## src/rtl/adc_lvds_deframer.sv

```systemverilog
// adc_lvds_deframer: aligns to the LTC2264 FR frame pattern and rebuilds 12-bit
// samples for both channels from IDDR rise/fall bit pairs (2 bit-times per clk).
// Ports: clk/reset (async, active-high); fr_*, ch1_*, ch2_* rise/fall bit pairs in;
// ch1_data/ch2_data, data_valid pulse, locked, frame_err_count, ramp_err_count out.
// Optional ramp checker on ch1 is built only when ADC_DEC_RAMP_CHECK_EN is defined.
// Outputs update one clk after the edge that captured bit-time 7 of a window.
module adc_lvds_deframer #(
    parameter int LOCK_FRAMES = 4,
    parameter int ERR_W       = 16
) (
    input  logic             clk,
    input  logic             reset,
    input  logic             fr_rise,
    input  logic             fr_fall,
    input  logic [1:0]       ch1_rise,
    input  logic [1:0]       ch1_fall,
    input  logic [1:0]       ch2_rise,
    input  logic [1:0]       ch2_fall,
    output logic [11:0]      ch1_data,
    output logic [11:0]      ch2_data,
    output logic             data_valid,
    output logic             locked,
    output logic [ERR_W-1:0] frame_err_count,
    output logic [ERR_W-1:0] ramp_err_count
);

    typedef enum logic [1:0] {
        ST_HUNT,
        ST_VERIFY,
        ST_LOCKED
    } state_t;

    // Bit-time 0 is the MSB of the window vector, so the pattern reads 1111_0000.
    localparam logic [7:0] FR_PATTERN  = 8'hF0;
    localparam logic [3:0] LOCK_TARGET = 4'(LOCK_FRAMES);

    state_t     state, state_next;
    logic [2:0] phase, phase_next;
    logic [3:0] good_cnt, good_next;
    logic [3:0] good_inc;

    // slot numbers the pair currently held in hist[1:0]; absolute bit-time of
    // the rise bit is 2*slot, of the fall bit 2*slot+1 (mod 8).
    logic [1:0]      slot;
    logic [8:0]      fr_hist;
    logic [3:0][8:0] lane_hist;   // [0] ch1 lane0, [1] ch1 lane1, [2] ch2 lane0, [3] ch2 lane1

    logic            win_done;
    logic [1:0]      end_slot;
    logic [7:0]      fr_win;
    logic            fr_ok;
    logic [3:0][5:0] lane_win;
    logic [11:0]     ch1_sample, ch2_sample;
    logic            edge_rise, edge_fall, edge_found;
    logic [2:0]      edge_phase;
    logic            take, frame_err_hit;

    // Bit history: newest fall bit at [0], its rise bit at [1].
    always_ff @(posedge clk or posedge reset) begin
        if (reset) begin
            fr_hist   <= '0;
            lane_hist <= '0;
            slot      <= '0;
        end else begin
            fr_hist      <= {fr_hist[6:0], fr_rise, fr_fall};
            lane_hist[0] <= {lane_hist[0][6:0], ch1_rise[0], ch1_fall[0]};
            lane_hist[1] <= {lane_hist[1][6:0], ch1_rise[1], ch1_fall[1]};
            lane_hist[2] <= {lane_hist[2][6:0], ch2_rise[0], ch2_fall[0]};
            lane_hist[3] <= {lane_hist[3][6:0], ch2_rise[1], ch2_fall[1]};
            slot         <= slot + 2'd1;
        end
    end

    // Bit-time 7 sits at absolute position phase+7; its slot is (phase+7)>>1.
    // With an odd phase bit-time 7 is a rise bit, so the window is shifted up
    // by one in the history (one newer fall bit already belongs to the next window).
    assign end_slot = phase[2:1] + 2'd3 + {1'b0, phase[0]};
    assign win_done = (slot == end_slot);
    assign fr_win   = phase[0] ? fr_hist[8:1] : fr_hist[7:0];
    assign fr_ok    = (fr_win == FR_PATTERN);

    always_comb begin
        for (int k = 0; k < 4; k++) begin
            lane_win[k] = phase[0] ? lane_hist[k][8:3] : lane_hist[k][7:2];
        end
    end

    // Lane 0 carries the odd sample bits, lane 1 the even ones, MSB first.
    always_comb begin
        ch1_sample = '0;
        ch2_sample = '0;
        for (int i = 0; i < 6; i++) begin
            ch1_sample[2*i+1] = lane_win[0][i];
            ch1_sample[2*i]   = lane_win[1][i];
            ch2_sample[2*i+1] = lane_win[2][i];
            ch2_sample[2*i]   = lane_win[3][i];
        end
    end

    // 0->1 on FR: either across the pair boundary or inside the newest pair.
    assign edge_rise  = ~fr_hist[2] & fr_hist[1];
    assign edge_fall  = ~fr_hist[1] & fr_hist[0];
    assign edge_found = edge_rise | edge_fall;
    assign edge_phase = edge_rise ? {slot, 1'b0} : {slot, 1'b1};
    assign good_inc   = good_cnt + 4'd1;

    always_ff @(posedge clk or posedge reset) begin
        if (reset) begin
            state    <= ST_HUNT;
            phase    <= '0;
            good_cnt <= '0;
        end else begin
            state    <= state_next;
            phase    <= phase_next;
            good_cnt <= good_next;
        end
    end

    // On a bad frame the newest pair may already hold the next FR edge
    // (odd phases), so it is re-latched immediately instead of waiting a window.
    always_comb begin
        state_next    = state;
        phase_next    = phase;
        good_next     = good_cnt;
        take          = 1'b0;
        frame_err_hit = 1'b0;
        case (state)
            ST_HUNT: begin
                if (edge_found) begin
                    state_next = ST_VERIFY;
                    phase_next = edge_phase;
                    good_next  = '0;
                end
            end
            ST_VERIFY: begin
                if (win_done) begin
                    if (fr_ok) begin
                        if (good_inc == LOCK_TARGET) begin
                            state_next = ST_LOCKED;
                            good_next  = '0;
                        end else begin
                            good_next = good_inc;
                        end
                    end else begin
                        good_next  = '0;
                        state_next = edge_found ? ST_VERIFY : ST_HUNT;
                        if (edge_found) phase_next = edge_phase;
                    end
                end
            end
            ST_LOCKED: begin
                if (win_done) begin
                    if (fr_ok) begin
                        take = 1'b1;
                    end else begin
                        frame_err_hit = 1'b1;
                        good_next     = '0;
                        state_next    = edge_found ? ST_VERIFY : ST_HUNT;
                        if (edge_found) phase_next = edge_phase;
                    end
                end
            end
            default: begin
                state_next = ST_HUNT;
            end
        endcase
    end

    assign locked = (state == ST_LOCKED);

    always_ff @(posedge clk or posedge reset) begin
        if (reset) begin
            data_valid      <= 1'b0;
            ch1_data        <= '0;
            ch2_data        <= '0;
            frame_err_count <= '0;
        end else begin
            data_valid <= take;
            if (take) begin
                ch1_data <= ch1_sample;
                ch2_data <= ch2_sample;
            end
            if (frame_err_hit && (frame_err_count != '1)) begin
                frame_err_count <= frame_err_count + 1'b1;
            end
        end
    end

`ifdef ADC_DEC_RAMP_CHECK_EN
    // seeded is cleared whenever not LOCKED so the first sample of each lock
    // period only establishes the reference value.
    logic seeded;

    always_ff @(posedge clk or posedge reset) begin
        if (reset) begin
            seeded         <= 1'b0;
            ramp_err_count <= '0;
        end else if (state != ST_LOCKED) begin
            seeded <= 1'b0;
        end else if (take) begin
            seeded <= 1'b1;
            if (seeded && (ch1_sample != 12'(ch1_data + 12'd1)) && (ramp_err_count != '1)) begin
                ramp_err_count <= ramp_err_count + 1'b1;
            end
        end
    end
`else
    assign ramp_err_count = '0;
`endif

endmodule

```

## config.mk

```make
export PLATFORM = asap7
export DESIGN_NAME = adc_lvds_deframer
export DESIGN_NICKNAME = d
export VERILOG_FILES = /design/src/rtl/adc_lvds_deframer.sv
export SDC_FILE = /design/constraint.sdc
export NUM_CORES = 1
export LEC_CHECK = 0
export BUFFER_PORTS_ARGS = -buffer_cell BUFx4_ASAP7_75t_R
export CORE_AREA = 1 1 11.2 11.4
export CORNER = WC
export CTS_CLUSTER_DIAMETER = 50
export CTS_CLUSTER_SIZE = 12
export DETAILED_ROUTE_END_ITERATION = 12
export DIE_AREA = 0 0 12.2 12.4
export PLACE_DENSITY = 0.94
export SETUP_SLACK_MARGIN = 40.0
export SLEW_MARGIN = 20
export SYNTH_ARGS = -nofsm -noshare
export SYNTH_HDL_FRONTEND = slang
export SYNTH_SLANG_ARGS = --single-unit
```

## constraint.sdc

```tcl
# times in ps, capacitances in fF
create_clock -name clk -period 1480 [get_ports clk]
set_input_delay 222 -clock clk [delete_from_list [all_inputs] [get_ports clk]]
set_output_delay 222 -clock clk [all_outputs]
set_load 0.5 [all_outputs]
```

# After elaboration in Yosys (flattened, before gate mapping)
# Index checks and enable logic that the tools add are counted.
# classes
n_eq_ne	13
n_bitwise	5
n_mux	31
reduce_logical	8
n_addsub	5
# ops
cell	count
4-bit two-way mux	6
6-bit two-way mux	4
16-bit by 1-bit adder with 16-bit output, second input constant	1
16-bit != test, second input constant	1
2-bit two-way mux	6
4-bit one-hot mux with 3 select lines	1
5-bit AND reduction	2
3-bit two-way mux	3
8-bit == test, second input constant	1
1-bit two-way mux	8
8-bit two-way mux	1
2-bit != test, second input constant	4
2-bit one-hot mux with 3 select lines	1
3-bit one-hot mux with 2 select lines	1
4-bit by 1-bit adder with 4-bit output, second input constant	1
4-bit by 3-bit == test with 1-bit output, second input constant	1
2-bit by 1-bit != test with 1-bit output, second input constant	2
3-bit != test, second input constant	1
3-bit AND reduction	1
3-bit nonzero test	1
2-bit by 1-bit adder with 2-bit output	1
2-bit by 1-bit adder with 2-bit output, second input constant	1
2-bit adder, second input constant	1
1-bit bitwise AND	2
other kinds (9)	10
# totals
ff_bits	97
inputBits	12

# Longest topological paths before layout
# Gate-level depths: netlist of run 1.
# depth
word_depth	7
depth_mapped	8
depth_no_buf	6

# Least setup slack after synthesis of run 1
# No wires, ideal clock.
# synth_path
path_kind	register -> register
start	register frame_err_count[1]
end	register frame_err_count[5]
required_time_ps	1445.5
arrival_ps	453.1
synth_period_minus_slack_ps	487.6
setup_slack_ps	992.4
path_stages_with_launch	8
n_path_buf	1
cell_sequence	DFFASRHQNx1 > OR5x1 > OR5x1 > NOR3x1 > OR4x1 > BUFx3 > NOR2x1 > XNOR2x2
# synth_between
elab_chain_cells	2
# synth_rtl
item	line_no	rtl
start: declaration	23	output logic [ERR_W-1:0] frame_err_count,
start signal: assignment	184	frame_err_count <= frame_err_count + 1'b1;
parallel branches: the longest is 2 deep, another holds 16-bit by 1-bit adder with 16-bit output	n/a	
# Several ways; the timed one is not identified.
# A chain may end at the register's enable or synchronous reset.

# Final worst setup path of run 1
# layout_path
start	register phase[0]
end	register ch1_data[3]
# layout_between
elab_chain_cells	5
# layout_rtl
item	line_no	rtl
start: declaration	38	logic [2:0] phase, phase_next;
start signal: assignment	114	phase <= phase_next;
8-bit two-way mux	79	assign fr_win = phase[0] ? fr_hist[8:1] : fr_hist[7:0];
8-bit == test	80	assign fr_ok = (fr_win == FR_PATTERN);
1-bit two-way mux	153	if (fr_ok) begin
1-bit two-way mux	152	if (win_done) begin
1-bit two-way mux	127	case (state)
end signal: assignment	180	ch1_data <= ch1_sample;
end: declaration	19	output logic [11:0] ch1_data,
# Parallel ways exist; a longest one is shown, timed or not.

==> results of run 1 <==
[cell type report]
type,instances,area (um2),area share [%]
inverters,88,3.92,5.23
well taps,76,2.22,2.95
flip-flops and latches,97,36.8,49.0
multi-input cells,185,20.1,26.8
tie cells,113,4.94,6.59
clock inverters,2,0.190,0.253
repair buffers,58,5.92,7.89
clock buffers,11,0.933,1.24
[cells in the mapped netlist, types with 3 or more instances]
cell type / count
AO21x1: 29
OAI21x1: 8
OR4x1: 6
INVx1: 87
DFFASRHQNx1: 97
NAND2x1: 24
OA21x2: 13
OR2x2: 3
AOI211x1: 18
OR3x1: 14
AND3x1: 8
BUFx2: 27
AND2x2: 23
AOI21x1: 3
XNOR2x2: 8
XNOR2x1: 3
NOR2x1: 6
OR4x2: 3
[worst reg2reg max path: cells and delay by family, from the launching register on]
family | cells | stage delay, ps
buffers and inverters | 4 | 272
AND/OR/NAND/NOR | 2 | 132
flip-flops | 1 | 105
AO/OA/AOI/OAI | 3 | 103
[registers in the layout, indices dropped and copies added, names as in the netlist]
name / flops
fr_hist: 9
ch1_data: 12
phase: 3
data_valid: 1
state: 2
ch2_data: 12
good_cnt: 4
lane_hist: 36
slot: 2
frame_err_count: 16
[power by group through the flow]
| stage | clock network, W | registers [W] | logic [W] |
|---|---|---|---|
| finish | 0.0000266 | 0.0000468 | 0.0000283 |
| global route | 0.0000283 | 0.0000471 | 0.0000298 |
| CTS | 0.0000268 | 0.0000468 | 0.0000281 |
| detailed placement | 0 | 0.0000481 | 0.0000280 |
| global placement | 0 | 0.0000480 | 0.0000274 |
| floorplan | 0 | 0.0000475 | 0.0000273 |
[cells by family (layout without fill, tap and decap cells)]
family | after synthesis | count (layout) | share of synthesized area (%)
simple gates | 94 | 94 | 13.8
buf+inv | 117 | 159 | 9.54
flops | 97 | 97 | 58.4
other cells | 2 | 113 | 0.139
compound gates | 79 | 79 | 15.0
xor+xnor | 12 | 12 | 3.13
[stage by stage]
| step | instances | setup WS, ps |
|---|---|---|
| 4_1_cts | 628 | 826 |
| 5_1_grt | 630 | 823 |
| 3_5_place_dp | 615 | 838 |
| 3_3_place_gp | 615 | 846 |
| 2_1_floorplan | 512 | 804 |
| 6_report | 630 | 840 |
[path summary, 6_finish.rpt]
path / start / depth (start not counted) / to / slack (ps)
min in group asynchronous: reset / 2 / lane_hist[1] / 175
setup / recovery: phase[0] / 9 / ch1_data[3] / 840
hold / removal: lane_hist[18] / 1 / lane_hist[20] / 54
max in group asynchronous: reset / 3 / ch1_data[5] / 1083
setup reg to reg: phase[0] / 9 / ch1_data[3] / 840
hold reg to reg: lane_hist[18] / 1 / lane_hist[20] / 54
[layer usage]
metal | vias to the layer above | part of all wire [%] | global-route usage (%)
M1 | 1428 | - | -
M2 | 2108 | 33 | 16.4
M3 | 233 | 52 | 17.2
M4 | 49 | 10 | 3.11
M5 | 2 | 4.7 | 3.13
M6 | 0 | 0.10 | 0
M7 | - | 0 | 0
==> impl_metrics.yaml, run 1 <==
placed_design:
  routabilityCongestion: 0.527
  io_buffer_count: 53
  placed_cell_area_um2: 73.6
  dpl.hpwl_um: 716
route:
  routed_via_density: 6.06
  drc: 0
  wl_m3_um: 504
  wirelength_um: 970
  drt-m2-wl_um: 319
  ant_nets: 0
  routedWlPerCell_um: 1.54
  vias: 3820
  route.m4.wl_um: 99
  first_pass_iters: 4
  first_iter_violations: 124
timing:
  worst_hold_slack_ps: 54.5
  max_freq_mhz: 1560
  skew_ps: 10.4
  fin_crit_sh_pct: 43.2
  hold_viol: 0
  tns_ps: 0
  setup_viol: 0
  slew_headroom_pct: 30.9
  worstMarginPinSlew_ps: 221
  slew_violations: 0
  period_minus_slack_ps: 640
  rsz0062_at_grt: "no"
worst_hold_path:
  hp-class: "flip-flop to flip-flop"
cts:
  cts-resized-gates: 0
  numCtsBuffers: 9
  clockBufferDepth: 2
  h-tree-depth: 3
  cts_tree: "built"
  path_clk_slew_ps: 65
  holdBufCountCts: 0
  root_buffer: "BUFx2"
  cts_setup_buffers: 0
  clkLatencyLatePin_ps: 102
  cts_sinks: 97
die:
  io_pins: 70
  coreArea_um2: 104
  dieHeight_um: 12.4
  die_w_um: 12.2
  die_area_um2: 151
  rows: 38
  start_util_pct: 60.5
pwr:
  leakagePower_nw: 770
  ir_drop_v: 0.000577
  switching_share_pct: 38.3
  internal_power_w: 0.0000620
  pwr-share-clk_pct: 26.1
  power.switching_w: 0.0000389
  design_power_total_w: 0.000102
  power_frac_comb_pct: 27.8
  power_density_nw_per_um2: 1360
  seqPwrFrac_pct: 46.1
finish:
  diodes: 0
  nFillCells: 465
  utilization_pct: 72.0
  final_cell_mix: "DFFASRHQNx1 (97), TIEHIx1 (97), INVx1 (85)"
  stdcell_area_um2: 75.0
  areaGrowthSynthToFinish_pct: 19.1
  layout-drive-gt1-share_pct: 23.1
  final_nets: 564
yosys:
  synthTopCellsByArea: "DFFASRHQNx1 (58%), INVx1 (6.0%), AOI211x1 (5.0%)"
  seq_area_frac_synth_pct: 58.4
  netlist-cell-type-count: 34
  synth-seq-cells: 97
  synth_ff_type: "DFFASRHQNx1"
  avgSynthCellArea_um2: 0.157
  synthArstFlopShare_pct: 100
  syn_area_um2: 63.0
  synth_top_area_share_pct: 58.4
  netlist_instances: 401
  yosysTopAreaCell: "DFFASRHQNx1"
  ys_warn_count: 1
setup_path:
  critPathKind: "flip-flop to flip-flop"
  crit_chain: "BUFx2 -> AND3x1 -> OAI21x1 -> OR3x1 -> BUFx2 -> BUFx6f -> BUFx6f -> AOI211x1 -> AO21x1"
  cp.required_ps: 1552
  cp_top_family: "buffers and inverters"
  cp_slowest_cell: "BUFx2"
  max_stage_delay_ps: 121
  cp_max_fo: 28
  cp-start-kind: "flip-flop"
  end_kind: "flip-flop"
  worst_ep_arrival_time_ps: 712
  path_buf_inv: 4
global_route:
  grt-ovfl-total: 0
  grt_pass1_wl_um: 1600
  grt_use_total_pct: 8.09
  grt_start_max_net_pins: 66
  grt_pass1_vias: 3545
outcome:
  status: "finished, final reports clean"
run:
  drv_cap: 0
(Power assumes the default switching activity.)
==> run 2: changes to the inputs <==
Settings changed: CORE_AREA 1 1 11.2 11.4 to 1 1 11.6 11.8, DIE_AREA 0 0 12.2 12.4 to 0 0 12.6 12.8, PLACE_DENSITY 0.94 to 0.88.
Clock period 1480 ps to 600 ps, I/O delays scaled along.
==> impl_metrics.yaml, run 2 (synthesis gave the netlist of run 1 again) <==
die:
  rows: 39
  io_pins: 70
  die_w_um: 12.6
  die_area_um2: 161
  dieHeight_um: 12.8
  coreArea_um2: 111
  start_util_pct: 56.8
pwr:
  power_density_nw_per_um2: 3430
  ir_drop_v: 0.00198
  leakagePower_nw: 785
cts:
  cts_sinks: 97
  cts_tree: "built"
  clockBufferDepth: 2
  root_buffer: "BUFx2"
  clkLatencyLatePin_ps: 101
  numCtsBuffers: 9
  h-tree-depth: 3
  path_clk_slew_ps: 64
timing:
  fin_crit_sh_pct: 86.2
  skew_ps: 10.1
  worstMarginPinSlew_ps: 228
  hold_viol: 0
  setup_viol: 0
  tns_ps: 0
  rsz0062_at_grt: "no"
  slew_violations: 0
  period_minus_slack_ps: 517
  slew_headroom_pct: 28.7
  setup_slack_ps: 82.6
  max_freq_mhz: 1930
global_route:
  grt_start_max_net_pins: 67
  grt_pass1_wl_um: 1610
  grt_pass1_vias: 3579
  grt-ovfl-total: 0
  grt_use_total_pct: 7.56
route:
  first_pass_iters: 3
  routed_via_density: 5.93
  routedWlPerCell_um: 1.49
  drc: 0
  wirelength_um: 961
  ant_nets: 0
  vias: 3832
  first_iter_violations: 112
setup_path:
  cp-start-kind: "flip-flop"
  rr_startpoint: "frame_err_count[0]"
  crit_start: "frame_err_count[0]"
  ff2ff_setup_slack_ps: 83
  cp-endpoint: "frame_err_count[13]"
  rr_endpoint: "frame_err_count[13]"
  end_kind: "flip-flop"
  r2r.worst_path.cells: 5
  cp.required_ps: 673
  cp_max_fo: 6
  critPathKind: "flip-flop to flip-flop"
  worst_ep_arrival_time_ps: 591
finish:
  largest_register: "lane_hist"
  areaGrowthSynthToFinish_pct: 21.1
  final_nets: 576
  diodes: 0
  layout-drive-gt1-share_pct: 25.2
  nFillCells: 553
  largest_reg_flops: 36
  largest_registers: "lane_hist (36), frame_err_count (16)"
  final_cell_mix: "DFFASRHQNx1 (97), TIEHIx1 (97), INVx1 (85)"
outcome:
  status: "finished, final reports clean"
placed_design:
  io_buffer_count: 53
  dpl.hpwl_um: 692
  dp_slack_ps: 57.1
  routabilityCongestion: 0.506
worst_hold_path:
  hp-class: "primary input to flip-flop"
run:
  drv_cap: 0
[run 2: changes by cell type in the layout (fill, tap and decap cells not counted), sizes merged]
cell	previous run	this run
BUF	69	84
INV	90	89
[run 2: repair_timing]
action,in CTS,in global routing
resized for setup,0,1
endpoints found under the hold margin,10,2
endpoints found under the setup margin,0,7
hold buffers,10,2
setup buffers,0,0
[run 2: worst min-delay path by stage]
stage | endpoint | cells after the start | slack (ps) | from
2_1_floorplan | lane_hist[11] | 1 | 67 | lane_hist[9]
3_3_place_gp | lane_hist[11] | 1 | 67 | lane_hist[9]
3_5_place_dp | lane_hist[12] | 1 | 69 | lane_hist[10]
4_1_cts | lane_hist[9] | 2 | 9 | ch1_fall[1]
5_1_grt | lane_hist[27] | 2 | 1 | ch2_fall[1]
6_report | lane_hist[27] | 2 | 14 | ch2_fall[1]
[run 2: worst max-delay path: stages, from the launching register on]
cell and delay [ps]:
DFFASRHQNx1 134, OR5x1 94, OR5x1 89, OR4x2 90
OR3x1 60, XNOR2x1 22
[run 2: final cells by class]
type | count | area (um2) | share of cell area (%)
clock buffer | 14 | 1.36 | 1.78
clock inverter | 1 | 0.102 | 0.134
inverter | 88 | 3.92 | 5.14
multi-input combinational | 185 | 20.1 | 26.4
sequential | 97 | 36.8 | 48.2
tap | 78 | 2.27 | 2.98
tie | 113 | 4.94 | 6.48
timing repair buffer | 70 | 6.77 | 8.87
[run 2: metrics by stage]
stage	hold slack (ps)	instance area, um2	cells	util [%]	power, W
floorplan	67.2	67.8	512	-	0.000184
global placement	67.2	73.9	619	66.7	0.000187
detailed placement	68.5	73.9	619	66.7	0.000188
CTS	8.81	76.1	644	68.6	0.000262
global route	1.31	76.3	646	68.8	0.000272
finish	14.3	76.3	646	68.8	0.000261
[run 2: where the power goes]
group	leakage (nW)	internal, W	total [W]	switching, W
Combinational	552	0.0000258	0.0000699	0.0000435
Sequential	210	0.000109	0.000117	0.00000780
Clock	23.0	0.0000295	0.0000749	0.0000453
Total	785	0.000164	0.000261	0.0000966
[run 2: layer usage]
| metal | up-vias | routed length [um] | track usage (%) |
|---|---|---|---|
| M1 | 1456 | - | - |
| M2 | 2125 | 347 | 16.1 |
| M3 | 206 | 491 | 15.4 |
| M4 | 45 | 85 | 2.84 |
| M5 | 0 | 36 | 2.93 |
| M6 | 0 | 0 | 0 |
| M7 | - | 0 | 0 |
==> run 3: changes to the inputs <==
Settings changed: CORE_AREA 1 1 11.6 11.8 to 1 1 15.6 15.8, DIE_AREA 0 0 12.6 12.8 to 0 0 16.6 16.8, PLACE_DENSITY 0.88 to 0.57.
==> impl_metrics.yaml, run 3 (synthesis gave the netlist of run 1 again) <==
finish:
  largest_reg_flops: 36
  final_nets: 577
  largest_registers: "lane_hist (36), frame_err_count (16)"
  final_cell_mix: "DFFASRHQNx1 (97), TIEHIx1 (97), INVx1 (85)"
  multiInputGateArea_um2: 20.1
  utilization_pct: 37.1
  diodes: 0
  largest_register: "lane_hist"
  nFillCells: 1036
  stdcell_area_um2: 78.6
  layout-drive-gt1-share_pct: 25.3
  seq_area_um2: 36.8
  areaGrowthSynthToFinish_pct: 24.8
placed_design:
  routabilityCongestion: 0.494
  dpl.hpwl_um: 719
  io_buffer_count: 53
  placed_cell_area_um2: 74.8
cts:
  cts-resized-gates: 0
  cts_sinks: 97
  root_buffer: "BUFx4"
  numCtsBuffers: 9
  cts_tree: "built"
  clkLatencyLatePin_ps: 100
  h-tree-depth: 3
  path_clk_slew_ps: 50
  holdBufCountCts: 10
  clockBufferDepth: 2
  cts_setup_buffers: 0
global_route:
  grt_pass1_wl_um: 1760
  grt_pass1_vias: 3722
  grt_start_max_net_pins: 64
  grt-ovfl-total: 0
  grt_use_total_pct: 4.79
route:
  wirelength_um: 1040
  first_iter_violations: 82
  first_pass_iters: 3
  ant_nets: 0
  vias: 3849
  routedWlPerCell_um: 1.54
  drc: 0
  routed_via_density: 5.68
timing:
  worstMarginPinSlew_ps: 195
  worst_hold_slack_ps: 19.7
  hold_viol: 0
  slew_violations: 0
  period_minus_slack_ps: 542
  max_freq_mhz: 1840
  setup_viol: 0
  fin_crit_sh_pct: 90.4
  skew_ps: 10.2
  slew_headroom_pct: 39.1
  rsz0062_at_grt: "no"
  tns_ps: 0
pwr:
  leakagePower_nw: 805
  ir_drop_v: 0.00114
  power_density_nw_per_um2: 3490
setup_path:
  cp-start-kind: "flip-flop"
  worst_ep_arrival_time_ps: 610
  critPathKind: "flip-flop to flip-flop"
  cp.required_ps: 668
  cp_max_fo: 11
  end_kind: "flip-flop"
die:
  dieHeight_um: 16.8
  rows: 54
  die_w_um: 16.6
  io_pins: 70
  coreArea_um2: 212
  die_area_um2: 279
  start_util_pct: 29.7
run:
  drv_cap: 0
outcome:
  status: "finished, final reports clean"
worst_hold_path:
  hp-class: "primary input to flip-flop"
## run 3: changes by cell type in the layout (fill, tap and decap cells not counted), sizes merged
cell | before | now
INV | 89 | 92
BUF | 84 | 80
CKINVDC | 0 | 3
## run 3: worst max-delay path, stage by stage (launching register included)
cell and delay [ps]:
DFFASRHQNx1 130, OR5x1 92, OR5x1 89, NOR3x1 25, OR4x1 83, OR3x1 54, XNOR2x2 36
## run 3: per-layer routing
| layer | routed length (um) | global-route usage, % |
|---|---|---|
| M3 | 522 | 9.49 |
| M4 | 65 | 1.79 |
| M7 | 0 | 0 |
| M6 | 0 | 0 |
| M5 | 40 | 1.85 |
| M2 | 413 | 10.4 |
## run 3: worst paths after layout
kind,start,end,slack (ps),cells past startpoint
max,frame_err_count[0],frame_err_count[8],58,6
min,ch2_fall[0],lane_hist[18],20,2
max reg2reg,frame_err_count[0],frame_err_count[8],58,6
min reg2reg,lane_hist[0],lane_hist[2],66,1
max in group asynchronous,reset,ch1_data[11],444,5
min in group asynchronous,reset,lane_hist[1],30,3
## run 3: area by class of cell
type / instances / share of cell area, %
clock buffer: 9 / 1.17
clock inverter: 7 / 1.84
inverter: 88 / 4.99
multi-input combinational: 185 / 25.6
sequential: 97 / 46.8
tap: 108 / 4.01
tie: 113 / 6.29
timing repair buffer: 71 / 9.37
## run 3: power by group
| group | leakage, nW | switching, W | internal, W |
|---|---|---|---|
| clock network | 29.8 | 0.0000580 | 0.0000290 |
| logic | 566 | 0.0000441 | 0.0000262 |
| registers | 210 | 0.00000754 | 0.000109 |
## run 3: metrics by stage
step	setup slack [ps]	instances	total power, W
final	57.7	678	0.000274
after global routing	40.2	678	0.000287
after CTS	59.1	675	0.000277
after detailed placement	62.2	649	0.000189
after global placement	72.8	649	0.000188
after floorplan	56.2	512	0.000184
